## config.mk

```make
export PLATFORM = ihp-sg13g2
export DESIGN_NAME = div_unit_flat
export DESIGN_NICKNAME = d
export VERILOG_FILES = /design/src/rtl/div_if.sv /design/src/rtl/div_unit.sv /design/src/flat_wrapper.sv
export SDC_FILE = /design/constraint.sdc
export NUM_CORES = 1
export LEC_CHECK = 0
export BUFFER_PORTS_ARGS = -buffer_cell sg13g2_buf_4
export CORE_MARGIN = 24
export CORE_UTILIZATION = 60
export DETAILED_ROUTE_END_ITERATION = 8
export PLACE_DENSITY = 0.88
export SETUP_SLACK_MARGIN = 0.02
export SKIP_CTS_REPAIR_TIMING = 1
export SLEW_MARGIN = 5
export SYNTH_ARGS = -nofsm -noshare
export SYNTH_HDL_FRONTEND = slang
export SYNTH_SLANG_ARGS = --single-unit
```

## constraint.sdc

```tcl
create_clock -name clk -period 2.7 [get_ports clk]
set_input_delay 0.27 -clock clk [delete_from_list [all_inputs] [get_ports clk]]
set_output_delay 0.27 -clock clk [all_outputs]
set_load 0.05 [all_outputs]
```

## src/rtl/div_if.sv

```systemverilog
// Handshake and result bus between the control unit and the sequential divider.
interface div_if;
  logic        div_ctrl;
  logic [31:0] a;
  logic [31:0] b;
  logic [31:0] Hi;
  logic [31:0] Lo;
  logic        div_end;
  logic        div_zero;

  // Control unit side: issues operands and the start pulse, reads results.
  modport master (
    output div_ctrl, a, b,
    input  Hi, Lo, div_end, div_zero
  );

  // Divider side: consumes operands and the start pulse, drives results.
  modport slave (
    input  div_ctrl, a, b,
    output Hi, Lo, div_end, div_zero
  );
endinterface

```

## src/rtl/div_unit.sv

```systemverilog
// Sequential signed 32-bit divider (MIPS DIV semantics).
// Restoring shift-subtract on operand magnitudes, then sign correction.
// Quotient goes to Lo, remainder to Hi; divide-by-zero is flagged up front.
module div_unit (
  input  logic clk,
  input  logic reset,
  div_if.slave bus
);

  typedef enum logic [1:0] {IDLE, RUN, FIX, DONE} state_t;

  state_t      state;
  logic [5:0]  cnt;
  // The partial remainder is always below |b| <= 2^31, so its bit 32 is
  // permanently zero and is not stored; the trial subtraction stays 33-bit.
  logic [31:0] rem;
  logic [31:0] quo;
  logic [31:0] dvs;
  logic        sign_a;
  logic        sign_q;

  logic [31:0] abs_a;
  logic [31:0] abs_b;
  logic [32:0] shifted;
  logic [32:0] trial;

  // Operand magnitudes and one restoring iteration step.
  // NOTE: every signal assigned here gets a value on every path, so no latch is inferred.
  always_comb begin
    abs_a   = bus.a[31] ? (32'd0 - bus.a) : bus.a;
    abs_b   = bus.b[31] ? (32'd0 - bus.b) : bus.b;
    shifted = {rem, quo[31]};
    trial   = shifted - {1'b0, dvs};
  end

  // Control FSM, iteration datapath and registered result outputs.
  // NOTE: reset is synchronous (sampled on clk) and all state uses non-blocking
  // assignments so every register updates from the pre-edge values.
  always_ff @(posedge clk) begin
    if (reset) begin
      state        <= IDLE;
      cnt          <= '0;
      rem          <= '0;
      quo          <= '0;
      dvs          <= '0;
      sign_a       <= 1'b0;
      sign_q       <= 1'b0;
      bus.Hi       <= '0;
      bus.Lo       <= '0;
      bus.div_end  <= 1'b0;
      bus.div_zero <= 1'b0;
    end else if (bus.div_ctrl) begin
      // A start is honoured in every state; an active division is abandoned.
      if (bus.b == 32'd0) begin
        state        <= DONE;
        bus.div_end  <= 1'b1;
        bus.div_zero <= 1'b1;
      end else begin
        state        <= RUN;
        cnt          <= 6'd32;
        rem          <= '0;
        quo          <= abs_a;
        dvs          <= abs_b;
        sign_a       <= bus.a[31];
        sign_q       <= bus.a[31] ^ bus.b[31];
        bus.div_end  <= 1'b0;
        bus.div_zero <= 1'b0;
      end
    end else begin
      case (state)
        RUN: begin
          // quo doubles as the dividend shifter: its MSB feeds the remainder
          // while quotient bits enter at the LSB.
          if (trial[32]) begin
            rem <= shifted[31:0];
            quo <= {quo[30:0], 1'b0};
          end else begin
            rem <= trial[31:0];
            quo <= {quo[30:0], 1'b1};
          end
          cnt <= cnt - 6'd1;
          if (cnt == 6'd1) state <= FIX;
        end
        FIX: begin
          bus.Lo      <= sign_q ? (32'd0 - quo) : quo;
          bus.Hi      <= sign_a ? (32'd0 - rem) : rem;
          bus.div_end <= 1'b1;
          state       <= DONE;
        end
        default: ; // IDLE and DONE hold all results until the next start.
      endcase
    end
  end

endmodule

```

## src/flat_wrapper.sv

```systemverilog
// flat-port wrapper written by rule: the top's interface ports become plain ports
module div_unit_flat 
  (clk, reset, bus_div_ctrl, bus_a, bus_b, bus_Hi, bus_Lo, bus_div_end, bus_div_zero);
  div_if bus_i ();
  input  logic clk;
  input  logic reset;
  input wire logic [$bits(bus_i.div_ctrl)-1:0] bus_div_ctrl;
  input wire logic [$bits(bus_i.a)-1:0] bus_a;
  input wire logic [$bits(bus_i.b)-1:0] bus_b;
  output wire logic [$bits(bus_i.Hi)-1:0] bus_Hi;
  output wire logic [$bits(bus_i.Lo)-1:0] bus_Lo;
  output wire logic [$bits(bus_i.div_end)-1:0] bus_div_end;
  output wire logic [$bits(bus_i.div_zero)-1:0] bus_div_zero;
  assign bus_i.div_ctrl = bus_div_ctrl;
  assign bus_i.a = bus_a;
  assign bus_i.b = bus_b;
  assign bus_Hi = bus_i.Hi;
  assign bus_Lo = bus_i.Lo;
  assign bus_div_end = bus_i.div_end;
  assign bus_div_zero = bus_i.div_zero;
  div_unit u_core (.clk(clk), .reset(reset), .bus(bus_i));
endmodule
```

**Yosys cells after proc, flatten, opt, wreduce, memory -nomap -nowiden**

Cells that the tools add are included.
Widths: inputs -> output; s select.

- Bits in registers: 172
- Input bits: 67
- Output and inout port bits: 66
- Logic and storage cells: 55

- Equal/unequal tests: 5
- Add/sub/neg operators: 6
- Reductions and logical operators: 8
- Bitwise logic cells: 3
- Muxes and demuxes: 22

Operators with widths:

| kind | count |
|---|---|
| $mux 32 | 11 |
| $sub 1x32->32 const A | 4 |
| $sub 33x32->33 | 1 |
| $logic_not 32->1 | 1 |
| $mux 6 | 3 |
| $reduce_and 2->1 | 4 |
| $eq 6x1->1 const B | 1 |
| $mux 2 | 3 |
| $sub 6x1->6 const B | 1 |
| $mux 1 | 4 |
| $pmux 2 s2 | 1 |
| $reduce_bool 2->1 | 2 |
| $ne 3x2->1 const B | 1 |
| $reduce_bool 3->1 | 1 |
| $eq 2x1->1 const B | 1 |
| $eq 2x2->1 const B | 1 |
| $ne 2x2->1 const B | 1 |
| $not 1->1 | 2 |
| $xor 1x1->1 | 1 |

**Longest topological paths before layout**

Gate-level depths: netlist of run 1.

- Word-level depth: 4
- Mapped depth: 16

**Least setup slack after synthesis of run 1**

No wires, ideal clock.

- Kind: input-to-reg
- From: input bus_b[0]
- To: register u_core.cnt[4]
- Stages: 15
- Data arrival time: 1.982 ns
- Setup slack: 0.594 ns
- Required time: 2.575 ns
- Path buffers: 3
- Cells stage by stage: or4_1 > nor4_2 > nand4_1 > nor4_2 > nand3b_1 > or3_1 > buf_2 > o21ai_1 > buf_2 > and2_1 > buf_2 > nor4_1 > nor2b_1 > xnor2_1 > nor2_1

- Longest elaborated chain between the ends: 3

Ends and longest elaborated chain:

| what | RTL line | RTL |
|---|---|---|
| from (decl) | flat_wrapper.sv:9 | `input wire logic [$bits(bus_i.b)-1:0] bus_b;` |
| $logic_not 32->1 | div_unit.sv:54 | `if (bus.b == 32'd0) begin` |
| $ne 2x2->1 (no line) | -- |  |
| $reduce_and 2->1 (no line) | -- |  |
| to (signal assigned) | div_unit.sv:81 | `cnt <= cnt - 6'd1;` |
| to (decl) | div_unit.sv:13 | `logic [5:0] cnt;` |

No other way between the ends.
A chain may end at the register's enable or synchronous reset.

**Worst setup path in the final report of run 1**

- From: register u_core.rem[0]
- To: register u_core.rem[15]

- Longest elaborated chain between the ends: 4

Ends and longest elaborated chain:

| what | RTL line | RTL |
|---|---|---|
| from (decl) | div_unit.sv:16 | `logic [31:0] rem;` |
| from (signal assigned) | div_unit.sv:75 | `rem <= shifted[31:0];` |
| from (signal assigned) | div_unit.sv:78 | `rem <= trial[31:0];` |
| $sub 33x32->33 | div_unit.sv:33 | `trial = shifted - {1'b0, dvs};` |
| $mux 32 | div_unit.sv:74 | `if (trial[32]) begin` |
| $mux 32 | div_unit.sv:70 | `case (state)` |
| $mux 32 | div_unit.sv:52 | `end else if (bus.div_ctrl) begin` |

No other way between the ends. The select of a mux whose other input is x is not followed.

==> results of run 1 <==
-- routing by layer --
metal,GRT usage (%),share of wire (%)
Metal2,28.9,53
Metal3,15.7,40
Metal4,0.529,6.2
Metal5,0,0.11
-- per-stage QoR --
step | total power, W | worst slack (ns) | utilization, % | cells
after detailed placement | 0.00439 | 0.00755 | 70.6 | 1873
after CTS | 0.00702 | 0.167 | 75.1 | 1934
after floorplan | 0.00416 | 0.594 | - | 1741
final | 0.00702 | 0.201 | 75.1 | 1935
after global placement | 0.00436 | 0.124 | 70.6 | 1873
after global routing | 0.00723 | 0.0207 | 75.1 | 1935
-- flip-flops by register name, indices dropped and copies added (netlist names), 2 cells and up --
name	flops
u_core.dvs	32
u_core.state	2
u_core.quo	32
u_core.bus.Lo	32
u_core.bus.Hi	32
u_core.rem	32
u_core.cnt	6
-- power breakdown --
part	total (W)	internal (W)	switching (W)
registers	0.00365	0.00357	0.0000794
clock network	0.00262	0.00177	0.000849
logic	0.000749	0.000311	0.000438
total	0.00702	0.00565	0.00137
-- worst max-delay path: cells and delay by family, from the launching register on --
family          cells  cell delay (ns)
simple gates        4             0.60
flops               1             0.23
compound gates      6             0.97
xor+xnor            2             0.23
buf+inv             2             0.34
-- cell type report --
type	count	area, um^2
sequential	172	8430
tie	172	1250
multi-input combinational	1211	11900
clock buffer	49	1500
inverter	41	223
fill	1596	8760
clock inverter	12	65.3
timing repair buffer	278	3110
-- layout by cell type, fill, tap and decap left out, drive strengths merged, types with 20 or more instances in the layout --
master / Yosys / final
nor3: 47 / 47
a21oi: 152 / 152
nor2b: 49 / 49
xnor2: 93 / 93
a221oi: 47 / 47
dfrbpq: 172 / 172
or2: 23 / 23
o21ai: 126 / 126
nor2: 229 / 229
nand2b: 47 / 47
nand2: 185 / 185
inv: 41 / 53
buf: 145 / 327
xor2: 93 / 93
nand3: 20 / 20
tiehi: 1 / 172
-- worst max-delay path by stage --
| stage | start | to | slack (ns) | cells past startpoint |
|---|---|---|---|---|
| after floorplan | bus_b[0] | u_core.cnt[4]$_SDFFE_PP0P_ | 0.59 | 15 |
| after CTS | u_core.dvs[1]$_SDFFE_PP0P_ | u_core.rem[0]$_SDFFE_PP0P_ | 0.17 | 14 |
| after global placement | bus_b[0] | u_core.rem[1]$_SDFFE_PP0P_ | 0.12 | 14 |
| after global routing | u_core.quo[0]$_SDFFE_PP0P_ | u_core.bus.Lo[30]$_SDFFE_PP0P_ | 0.02 | 12 |
| final | u_core.rem[0]$_SDFFE_PP0P_ | u_core.rem[15]$_SDFFE_PP0P_ | 0.20 | 14 |
| after detailed placement | bus_b[0] | u_core.rem[2]$_SDFFE_PP0P_ | 0.008 | 14 |
-- logic make-up (layout without fill, tap and decap cells) --
| logic type | count (synthesis) | count (layout) | synth area share (%) |
|---|---|---|---|
| AO/OA/AOI/OAI | 339 | 339 | 15.5 |
| XOR/XNOR | 186 | 186 | 12.4 |
| buffers and inverters | 186 | 380 | 6.78 |
| flip-flops | 172 | 172 | 38.7 |
| multiplexers | 3 | 3 | 0.258 |
| other | 1 | 172 | 0.0333 |
| AND/OR/NAND/NOR | 683 | 683 | 26.3 |
==> out/summary.md, run 1 <==
The worst register-to-register path ends at u_core.rem[15]$_SDFFE_PP0P_. The via count of the first global-routing pass was 11291. The floorplan step set the die height to 238 um. The tools report the max-capacitance violation count as 0. The average instance area after synthesis was 13.9 um^2; the total grt overflow was 0. Summing over every cut layer, the via total after detailed routing is 11612.

Measured against its own limit, the worst slew margin works out to 84.5%. The Metal3 wire length is 19.2 mm. The detail route stage leaves a number of antenna-violating nets equal to 0. Transition time at the pin with the least slew margin: 0.388 ns. The later pin in the worst-skew pair is clocked with a latency of 0.38 ns. The chip width was 238 um. The final layout contains 1992 nets.

133 I/O pins were placed. The first global-routing pass estimated 74.9 mm of wire. The checks that failed: fanout limit.

The total of warnings raised by yosys came out at 1. The post-route fraction of the period consumed by the critical path works out to 92.6%. HPWL reported at the end of detailed placement: 36.9 mm. In this run the static leakage power is 719 nW.

Along the worst hold path, the cell count comes to 2. In this run the cell area of the synthesized design comes to 0.0218 mm^2. The run gives 25.3 mm as the routed length on Metal2.

In this run the cell area measured after placement is 0.0249 mm^2. Counting every instance in the synthesized netlist gives 1570. The top cell type's share of synthesized area is 38.7%. For the flop-to-flop setup slack, the log shows 0.20 ns. After synthesis, the cell types taking the most area are sg13g2_dfrbpq_1 (39%), sg13g2_nor2_1 (7.6%), sg13g2_a21oi_1 (6.3%).

The violation count after the first detailed-routing iteration is 1011, and the depth of the worst register-to-register path is 14. The master cell of the clock root buffer is sg13g2_buf_8. The floorplan step defined a die boundary enclosing 0.0569 mm^2. Via count normalized by instance count: 6.00. After synthesis, flip-flops and latches occupy 38.7% of the total area.

STA classifies the critical path startpoint as a register. The startpoint identified for the worst register-to-register timing path is u_core.rem[0]$_SDFFE_PP0P_. In this run, synthesis produced a sequential element count of 172.

During placement, the flow inserted port buffers numbering 132. The slowest stage of the critical path belongs to the cell sg13g2_nand4_1. STA classifies the critical path endpoint as a register. The number of clock sinks was 172; the data arrival time of the critical path was 2.74 ns. Wires add up to 47.5 mm. The max-fanout violation count came out at 1. Global routing consumed, over all layers together, 10.9% of the routing resources. The number of H-tree levels is 5, and the count of unresolved DRC violations after routing is 0. After routing the design area is 0.0264 mm^2.

Setup repair after global routing left no endpoint under its margin. The flow inserted 0 tap cells. The run finished, with violations left.

Static timing analysis puts the maximum clock frequency at 0.400 GHz. The critical path is of the register to register type. Traced cell by cell, the critical path runs through buf_1 -> nor2_1 -> a22oi_1 -> nand4_1 -> a21oi_1 -> buf_1 -> a221oi_1 -> o21ai_1 -> nand3_1 -> a21oi_1 -> xnor2_1 -> nand2_1 -> xor2_1 -> o21ai_1. The number of clock buffers added by TritonCTS is 49. Ranked by instance count, the synthesized netlist is headed by sg13g2_nor2_1 (228), sg13g2_nand2_1 (184), sg13g2_dfrbpq_1 (172). The clock passes through at most 3 buffers. The starting density of the core was 61.8%; the average wire length per cell after detail routing was 24.6 um. Summed over all nets, wire length on Metal4 after detailed routing comes to 2.97 mm. For the final database, setup skew stands at 0.0145 ns. The final count of pins violating max slew is 0, and the delay contributed by the slowest stage of the critical path is 0.28 ns. For this design the ratio of total power to cell area is 265 mW/mm^2. The share of cells above drive strength 1 works out to 11.2%.

The area added between synthesis and finish was 21.5%. Clock-pin slew was measured on the worst setup and hold paths at 0.02 ns. The total negative slack is 0 ns. Entering global routing, the biggest net connects 17 pins.

The worst hold path terminates at u_core.bus.Lo[4]$_SDFFE_PP0P_. For the final hold violation count, the log shows 0. The worst vdd rail ir drop is 0.00251 V, and the total iterations of the first detailed-routing run is 5.

The minimum clock period is 2.50 ns, and the number of rows in the core area is 49. Most common flop cell mapped by yosys: sg13g2_dfrbpq_1. The cell with the most instances after synthesis was sg13g2_nor2_1. On the final layout, the worst hold slack is 0.0894 ns. The tools report the data required time at the worst endpoint as 2.94 ns.

The worst-path maximum fanout is 5, and the placeable core region is 0.0352 mm^2. The min-delay analysis places its worst path in the category input port to register. TritonCTS built the clock tree. Dominant cell type by area after synthesis: sg13g2_dfrbpq_1. For the final-report setup violation count, the log shows 0. The congestion estimate from routability-driven global placement came to 0.540.

The count of inserted antenna diode cells was 0. For the number of distinct library cells after synthesis, the log shows 39. The worst hold path begins at reset.

For the initial antenna violation count, the log shows 0.
(Power assumes the default switching activity.)
==> inputs of run 2 (changes only) <==
--- a/config.mk
+++ b/config.mk
@@ -6,11 +6,9 @@
 export NUM_CORES = 1
 export LEC_CHECK = 0
 export BUFFER_PORTS_ARGS = -buffer_cell sg13g2_buf_4
-export CORE_MARGIN = 24
 export CORE_UTILIZATION = 60
 export DETAILED_ROUTE_END_ITERATION = 8
 export PLACE_DENSITY = 0.88
-export SETUP_SLACK_MARGIN = 0.02
 export SKIP_CTS_REPAIR_TIMING = 1
 export SLEW_MARGIN = 5
 export SYNTH_ARGS = -nofsm -noshare
==> out/summary.md, run 2 (same netlist as run 1, synthesis figures left out) <==
The clock drives 172 sinks. Minimum setup slack after placement: 0.0370 ns. Placeable core region: 0.0359 mm^2. Across the VDD grid, the largest voltage drop is 0.00666 V. TritonCTS built the clock tree. Total I/O pin count: 133. The cell sitting at the root of the clock tree is a sg13g2_buf_8. Die outline height: 225 um.

The checks that failed: fanout limit. For this run, design rule violations remaining after detail routing come to 0. Once the floorplan was initialized, standard cells occupied 60.6% of the core. Buffers placed on the I/O ports in this run total 132. The number of buffers created by CTS was 49. The final standard cell utilization of the core is 73.6%, and the timing-limited maximum frequency is 0.398 GHz. After routing, the total negative slack on setup checks comes to 0 ns. The library cell used most frequently in the layout, excluding fill and tap cells, is sg13g2_nor2_1.

Entering global routing, the biggest net connects 17 pins. Total power for the finished layout comes to 0.00701 W. The tools report the weighted congestion at the end of routability-driven global placement as 0.536. After detailed routing, the wire length on Metal2 is 24.5 mm.

The worst setup path is captured at a register. In the routed layout, each cell is associated on average with a via count of 5.88. The area added between synthesis and finish is 21.4%. The clock reaches the later pin of the worst-skew pair after 0.37 ns.

The max-fanout violation count is 1. The initialized floorplan defines 50 standard-cell rows. For the worst hold margin, the log shows 0.0618 ns. Data on the critical path arrives at its endpoint at 2.75 ns.

The minimum clock period was 2.51 ns. Cells with a size suffix above 1 make up 11.0% of the layout. For the routed length on Metal4, the log shows 2.84 mm.

The run gives 11130 as the via count of the first global-routing pass. Setup violations remaining at the end of the flow were counted as 0. Counting the fill cells in the layout gives 1666. The count of inserted antenna diode cells was 0; the clock input transition at the sequential cells of the worst setup and hold paths was 0.03 ns. Worst hold-check path type: input port to register. The total overflow left after global routing is 0. Across the run, the number of max-cap violations was 0.

Area taken by flip-flops and latches: 0.00843 mm^2. The logs give 45.3 mm for the total wire length and 11.7% for the total global-route track usage. Setup repair after global routing left no endpoint under its margin. The clock passes through at most 3 buffers.

The clock tree synthesis step divided the H-tree into 5 levels. The design received a total of 0 well taps at floorplan. At the worst endpoint, the required time is 2.94 ns. The run gives 0 as the final hold violation count. The critical path is of the register to register type. For the pin with the worst max-slew slack, the measured transition is 0.523 ns.

The power density over the cells is 265 mW/mm^2, and the area taken by multi-input logic gates is 0.0119 mm^2. The violation count after the first detailed-routing iteration is 756. After detailed routing, the average wire length per cell comes to 23.4 um.

STA classifies the critical path startpoint as a register. The logs give 79.1% for the remaining max-slew budget at the tightest pin and 1995 for the final net count. For the post-route clock skew, the log shows 0.00800 ns. The worst-path maximum fanout was 7. The logs give 0 for the initial antenna violation count and 0.0508 mm^2 for the area of the die. For the total iterations of the first detailed-routing run, the log shows 5. The logs give 0 for the count of antenna-violating nets left after detailed routing and 71.5 mm for the wire length of the first global-routing pass.

Post-route fraction of the period consumed by the critical path: 93.0%. For the slack of the critical path, the log shows 0.188 ns. Summing over every cut layer, the via total after detailed routing is 11396.

The HPWL after detailed placement is 35.8 mm. The flow ran to the end, but the final reports show violations. For the final count of pins violating max slew, the log shows 0. The total leakage power came out at 763 nW. Detailed routing placed a total of 18.0 mm of wire on Metal3. Chip width: 225 um. The top cell types in the final layout, fill and taps aside, are sg13g2_nor2_1 (228), sg13g2_nand2_1 (184), sg13g2_dfrbpq_1 (172), sg13g2_tiehi (172), sg13g2_a21oi_1 (150).
-- run 2: changes by cell type in the layout (fill, tap and decap cells not counted) --
cell            before  now
sg13g2_buf_1       124  132
sg13g2_buf_2        14   10
sg13g2_buf_8        39   36
sg13g2_buf_4       134  136
sg13g2_a21oi_1     151  150
sg13g2_a21oi_2       1    2
-- run 2: final cells by class --
type | count | area share [%]
Multi-Input combinational cell | 1211 | 44.9
Sequential cell | 172 | 31.9
Timing Repair Buffer | 281 | 11.7
Clock buffer | 49 | 5.69
Tie cell | 172 | 4.72
Inverter | 41 | 0.844
Clock inverter | 12 | 0.247
-- run 2: path summary, 6_finish.rpt --
path,start,to,slack [ns],cells after the start
min reg2reg,u_core.bus.Hi[13]$_SDFFE_PP0P_,u_core.bus.Hi[13]$_SDFFE_PP0P_,0.29,2
max,u_core.rem[6]$_SDFFE_PP0P_,u_core.rem[29]$_SDFFE_PP0P_,0.19,13
min,reset,u_core.dvs[31]$_SDFFE_PP0P_,0.06,2
max reg2reg,u_core.rem[6]$_SDFFE_PP0P_,u_core.rem[29]$_SDFFE_PP0P_,0.19,13
-- run 2: through the flow --
stage / cells / instance area (um^2)
floorplan: 1741 / 23000
CTS: 1935 / 26400
finish: 1938 / 26400
global route: 1938 / 26400
detailed placement: 1874 / 24800
global placement: 1874 / 24800
-- run 2: metal layers --
metal / GRT usage, % / share of wire (%)
Metal4: 0.405 / 6.3
Metal2: 31.4 / 54
Metal3: 16.6 / 40
Metal5: 0 / 0.090
-- run 2: critical path: stages (launching register included) --
cell             delay, ns
sg13g2_dfrbpq_1       0.23
sg13g2_nor2b_2        0.12
sg13g2_a221oi_1       0.21
sg13g2_nand4_1        0.16
sg13g2_buf_2          0.13
sg13g2_a21o_2         0.16
sg13g2_a221oi_1       0.37
sg13g2_o21ai_1        0.22
sg13g2_o21ai_1        0.19
sg13g2_nand3_1        0.13
sg13g2_a21oi_2        0.14
sg13g2_o21ai_1        0.13
sg13g2_nand4_1        0.08
sg13g2_nand4_1        0.11
-- run 2: power breakdown --
part	switching, W	internal, W
logic	0.000428	0.000305
registers	0.0000777	0.00357
clock network	0.000858	0.00177
==> inputs of run 3 (changes only) <==
--- a/config.mk
+++ b/config.mk
@@ -5,10 +5,11 @@
 export SDC_FILE = /design/constraint.sdc
 export NUM_CORES = 1
 export LEC_CHECK = 0
+export ABC_AREA = 1
 export BUFFER_PORTS_ARGS = -buffer_cell sg13g2_buf_4
 export CORE_UTILIZATION = 60
 export DETAILED_ROUTE_END_ITERATION = 8
-export PLACE_DENSITY = 0.88
+export PLACE_DENSITY = 0.89
 export SKIP_CTS_REPAIR_TIMING = 1
 export SLEW_MARGIN = 5
 export SYNTH_ARGS = -nofsm -noshare
==> out/summary.md, run 3 <==
The run finished, with violations left. The checks that failed: fanout limit, setup timing. The sort of element at the start of the critical path is a register. The worst pin sits at a relative slew slack of 88.7%.

Across all layers, the routed design uses 14724 vias. Buffers placed on the I/O ports in this run total 132. Dividing the detail-routed wire length by the instance count gives 32.0 um. Once the floorplan was initialized, standard cells occupied 61.3% of the core. The placeable core region was 0.0334 mm^2; the violation count after the first detailed-routing iteration was 1733.

After synthesis, the cell types taking the most area are sg13g2_dfrbpq_1 (41%), sg13g2_a21oi_1 (12%), sg13g2_o21ai_1 (8.5%). The post-route fraction of the period consumed by the critical path is 135%. The run gives 13.0% as the total global-route track usage. The hold path endpoint was u_core.dvs[30]$_SDFFE_PP0P_. The worst vdd rail ir drop is 0.00648 V. TritonCTS built the clock tree. The combinational share of power is 23.5%, and the total grt overflow is 0. For this run, the slowest stage of the critical path takes 0.22 ns. Counting every instance in the synthesized netlist gives 1451. For the via count of the first global-routing pass, the log shows 11428.

Of the post-synthesis cell area, the part taken by muxes is 0%. The floorplan step set the die width to 220 um. The final hold violation count came out at 0. Across the placement rows, the number of tap cells is 0. The logs give 87.3% for the final standard cell utilization of the core and 41.2% for the part of the Yosys area used for sequential elements. The die is 220 um tall. The clock network burns 31.9% of the power.

Subtracting the final worst setup slack from the clock period gives 3.66 ns. The Metal3 capacity usage during global routing was 18.1%; the worst-path maximum fanout was 8. For the count of antenna-violating nets left after detailed routing, the log shows 0.

Capture instance of the worst register-to-register path: u_core.rem[4]$_SDFFE_PP0P_. The first global-routing pass estimated 75.1 mm of wire. By count the netlist is led by sg13g2_a21oi_1 (261), sg13g2_o21ai_1 (192), sg13g2_dfrbpq_1 (172). The fraction of power consumed by sequential logic came out at 44.6%. The cell with the most instances after synthesis was sg13g2_a21oi_1. The area growth from synthesis to layout is 42.4%. Of all cell types, the one taking the most synthesized area is sg13g2_dfrbpq_1. Counting flops and latches in the post-synthesis netlist gives 172.

The global routing stage identified its most utilized layer as Metal2. The logs give 0 for the initial antenna violation count and 0.0291 mm^2 for the final instance area. The Metal4 usage is 0.548%, and the final-report setup violation count is 128. The timing-limited maximum frequency came out at 0.273 GHz.

Across the run, the number of max-cap violations was 0. The data required time at the worst endpoint came out at 2.94 ns. The clock reaches the later pin of the worst-skew pair after 0.38 ns.

The number of H-tree levels is 5. The top cell type's share of synthesized area was 41.2%; the final net count was 2213. The share of cells above drive strength 1 is 22.9%, and the depth of the worst register-to-register path is 40. The post-synthesis compound-gate area fraction came out at 22.4%. Main combinational cell family by area after synthesis: compound AO/OA/AOI/OAI gates. Using the TritonRoute via totals, the vias-per-cell ratio works out to 6.83.

Counting instances, the worst hold path has a depth of 3. Once placement finished, the instance area stood at 0.0250 mm^2. Start point of the critical path: u_core.rem[0]$_SDFFE_PP0P_. The master cell of the clock root buffer is sg13g2_buf_8. Transition time at the pin with the least slew margin: 0.284 ns. The tools report the startpoint of the lowest-slack hold path as bus_b[30]. Setup repair after global routing could not meet its margin everywhere.

The tools report the total leakage power as 586 nW. Entering global routing, the biggest net connects 17 pins. Setup total negative slack on the finished layout was measured at -91.73 ns. In this run the power spent charging and discharging nets is 0.00224 W. Total iterations of the first detailed-routing run: 6.

The number of buffers created by CTS is 49, and the number of clock sinks is 172. The internal power of the cells totals 0.00626 W. Setup slack on the worst reg-to-reg path comes out at -0.96 ns.

For the total wire length, the log shows 69.0 mm. The longest clock path from root to sink contains 3 buffers. The final count of pins violating max slew is 0, and the filler cell count is 878. Detailed placement finished with a half-perimeter wire length of 35.7 mm. The total of warnings raised by yosys came out at 1. For the number of rows in the core area, the log shows 48. The most numerous cell type found on the critical path is sg13g2_nand2_2. Leaving out fill and tap cells, the most frequent cells in the layout are sg13g2_buf_1 (367), sg13g2_a21oi_1 (205), sg13g2_o21ai_1 (192).

After clock tree synthesis, the clock-pin slew on the worst setup and hold paths is 0.03 ns. Across the routed clock network, the largest skew measured is 0.00853 ns. The largest individual stage delay along the critical path comes from the cell sg13g2_dfrbpq_2. In this run the mean area of a mapped cell was 14.1 um^2. The congestion estimate from routability-driven global placement came to 0.532. The tools report the mapped cell area as 0.0204 mm^2.

After layout, the design draws a total of 0.00850 W. Summing the areas of all xor and xnor instances in the mapped netlist gives 8.17% of the synthesized area. The tightest min-delay check is of the input port to register type. 133 I/O pins were placed. For the Metal2 track demand over resource, the log shows 35.4%. STA classifies the critical path endpoint as a register.

By startpoint and endpoint, the worst setup path is classified as register to register. Leaving out fill and tap cells, the most frequent cell in the layout is sg13g2_buf_1. At the worst endpoint, the arrival time is 3.90 ns.

Power spread over the standard cell area amounts to 292 mW/mm^2. The logs give -0.958 ns for the slack of the critical path and 38 for the number of distinct library cells after synthesis. For this run, design rule violations remaining after detail routing come to 0. The max-fanout violation count is 1. The die covers 0.0482 mm^2. The tools report the source of the worst register-to-register timing path as u_core.rem[0]$_SDFFE_PP0P_. The switching power share of the total works out to 26.4%.

After Yosys synthesis, and, or, nand and nor cells account for 18.9% of the synthesized area. The count of inserted antenna diode cells was 0. The most used flip-flop cell after synthesis is sg13g2_dfrbpq_1.
-- run 3: cell count changes in the layout (fill, tap and decap cells not counted), sizes merged, moves of 29 or more --
cell / previous run / this run
nand2: 185 / 150
nor2: 229 / 140
xor2: 93 / 26
o21ai: 126 / 192
nor2b: 49 / 20
buf: 330 / 617
a21oi: 152 / 271
inv: 53 / 138
a221oi: 47 / 1
-- run 3: power groups by stage --
stage                     Clock [W]  Combinational, W  Sequential, W
final                       0.00271           0.00200        0.00379
after global routing        0.00281           0.00210        0.00380
after CTS                   0.00263           0.00145        0.00377
after detailed placement          0           0.00142        0.00379
after global placement            0           0.00136        0.00379
after floorplan                   0          0.000939        0.00380
-- run 3: critical path: cells and delay by family (launching register included) --
kind | cells | cell delay, ns
AO/OA/AOI/OAI | 3 | 0.24
buffers and inverters | 3 | 0.25
flip-flops | 1 | 0.22
AND/OR/NAND/NOR | 34 | 2.83
-- run 3: worst max path at each step --
| stage | slack (ns) | cells after the start | endpoint |
|---|---|---|---|
| detailed placement | -0.76 | 46 | u_core.quo[15]$_SDFFE_PP0P_ |
| global placement | -0.58 | 46 | u_core.rem[2]$_SDFFE_PP0P_ |
| finish | -0.96 | 40 | u_core.rem[4]$_SDFFE_PP0P_ |
| floorplan | -0.35 | 45 | u_core.quo[15]$_SDFFE_PP0P_ |
| global route | -1.14 | 40 | u_core.rem[4]$_SDFFE_PP0P_ |
| CTS | -0.81 | 41 | u_core.rem[14]$_SDFFE_PP0P_ |
-- run 3: cells by family (layout without fill, tap and decap cells) --
kind of cell	Yosys count	in the layout
and+or+nand+nor	451	451
other	1	172
buffers and inverters	221	755
xor gates and xnor gates	115	115
AOI/OAI and AO/OA	491	491
DFF	172	172
-- run 3: final cells by class --
class                   instances  area [um^2]  share of cell area [%]
clock inverters                12         65.3                   0.224
flip-flops and latches        172         8440                    29.0
repair buffers                568         6320                    21.7
clock buffers                  49         1500                    5.17
multi-input cells            1057        10800                    37.0
tie cells                     172         1250                    4.29
inverters                     126          769                    2.64
-- run 3: layer usage --
metal | share of wire, % | vias up | wire length [um]
Metal5 | 0.32 | - | 223
Metal3 | 36 | 1726 | 25000
Metal4 | 19 | 50 | 13100
Metal1 | - | 6203 | -
Metal2 | 44 | 6745 | 30600
-- run 3: metrics by stage --
step,setup WS (ns),hold WS [ns],cells
6_report,-0.958,0.123,2156
5_1_grt,-1.14,0.105,2156
4_1_cts,-0.811,0.0991,2027
3_5_place_dp,-0.763,0.290,1966
3_3_place_gp,-0.577,0.285,1966
2_1_floorplan,-0.348,0.284,1622
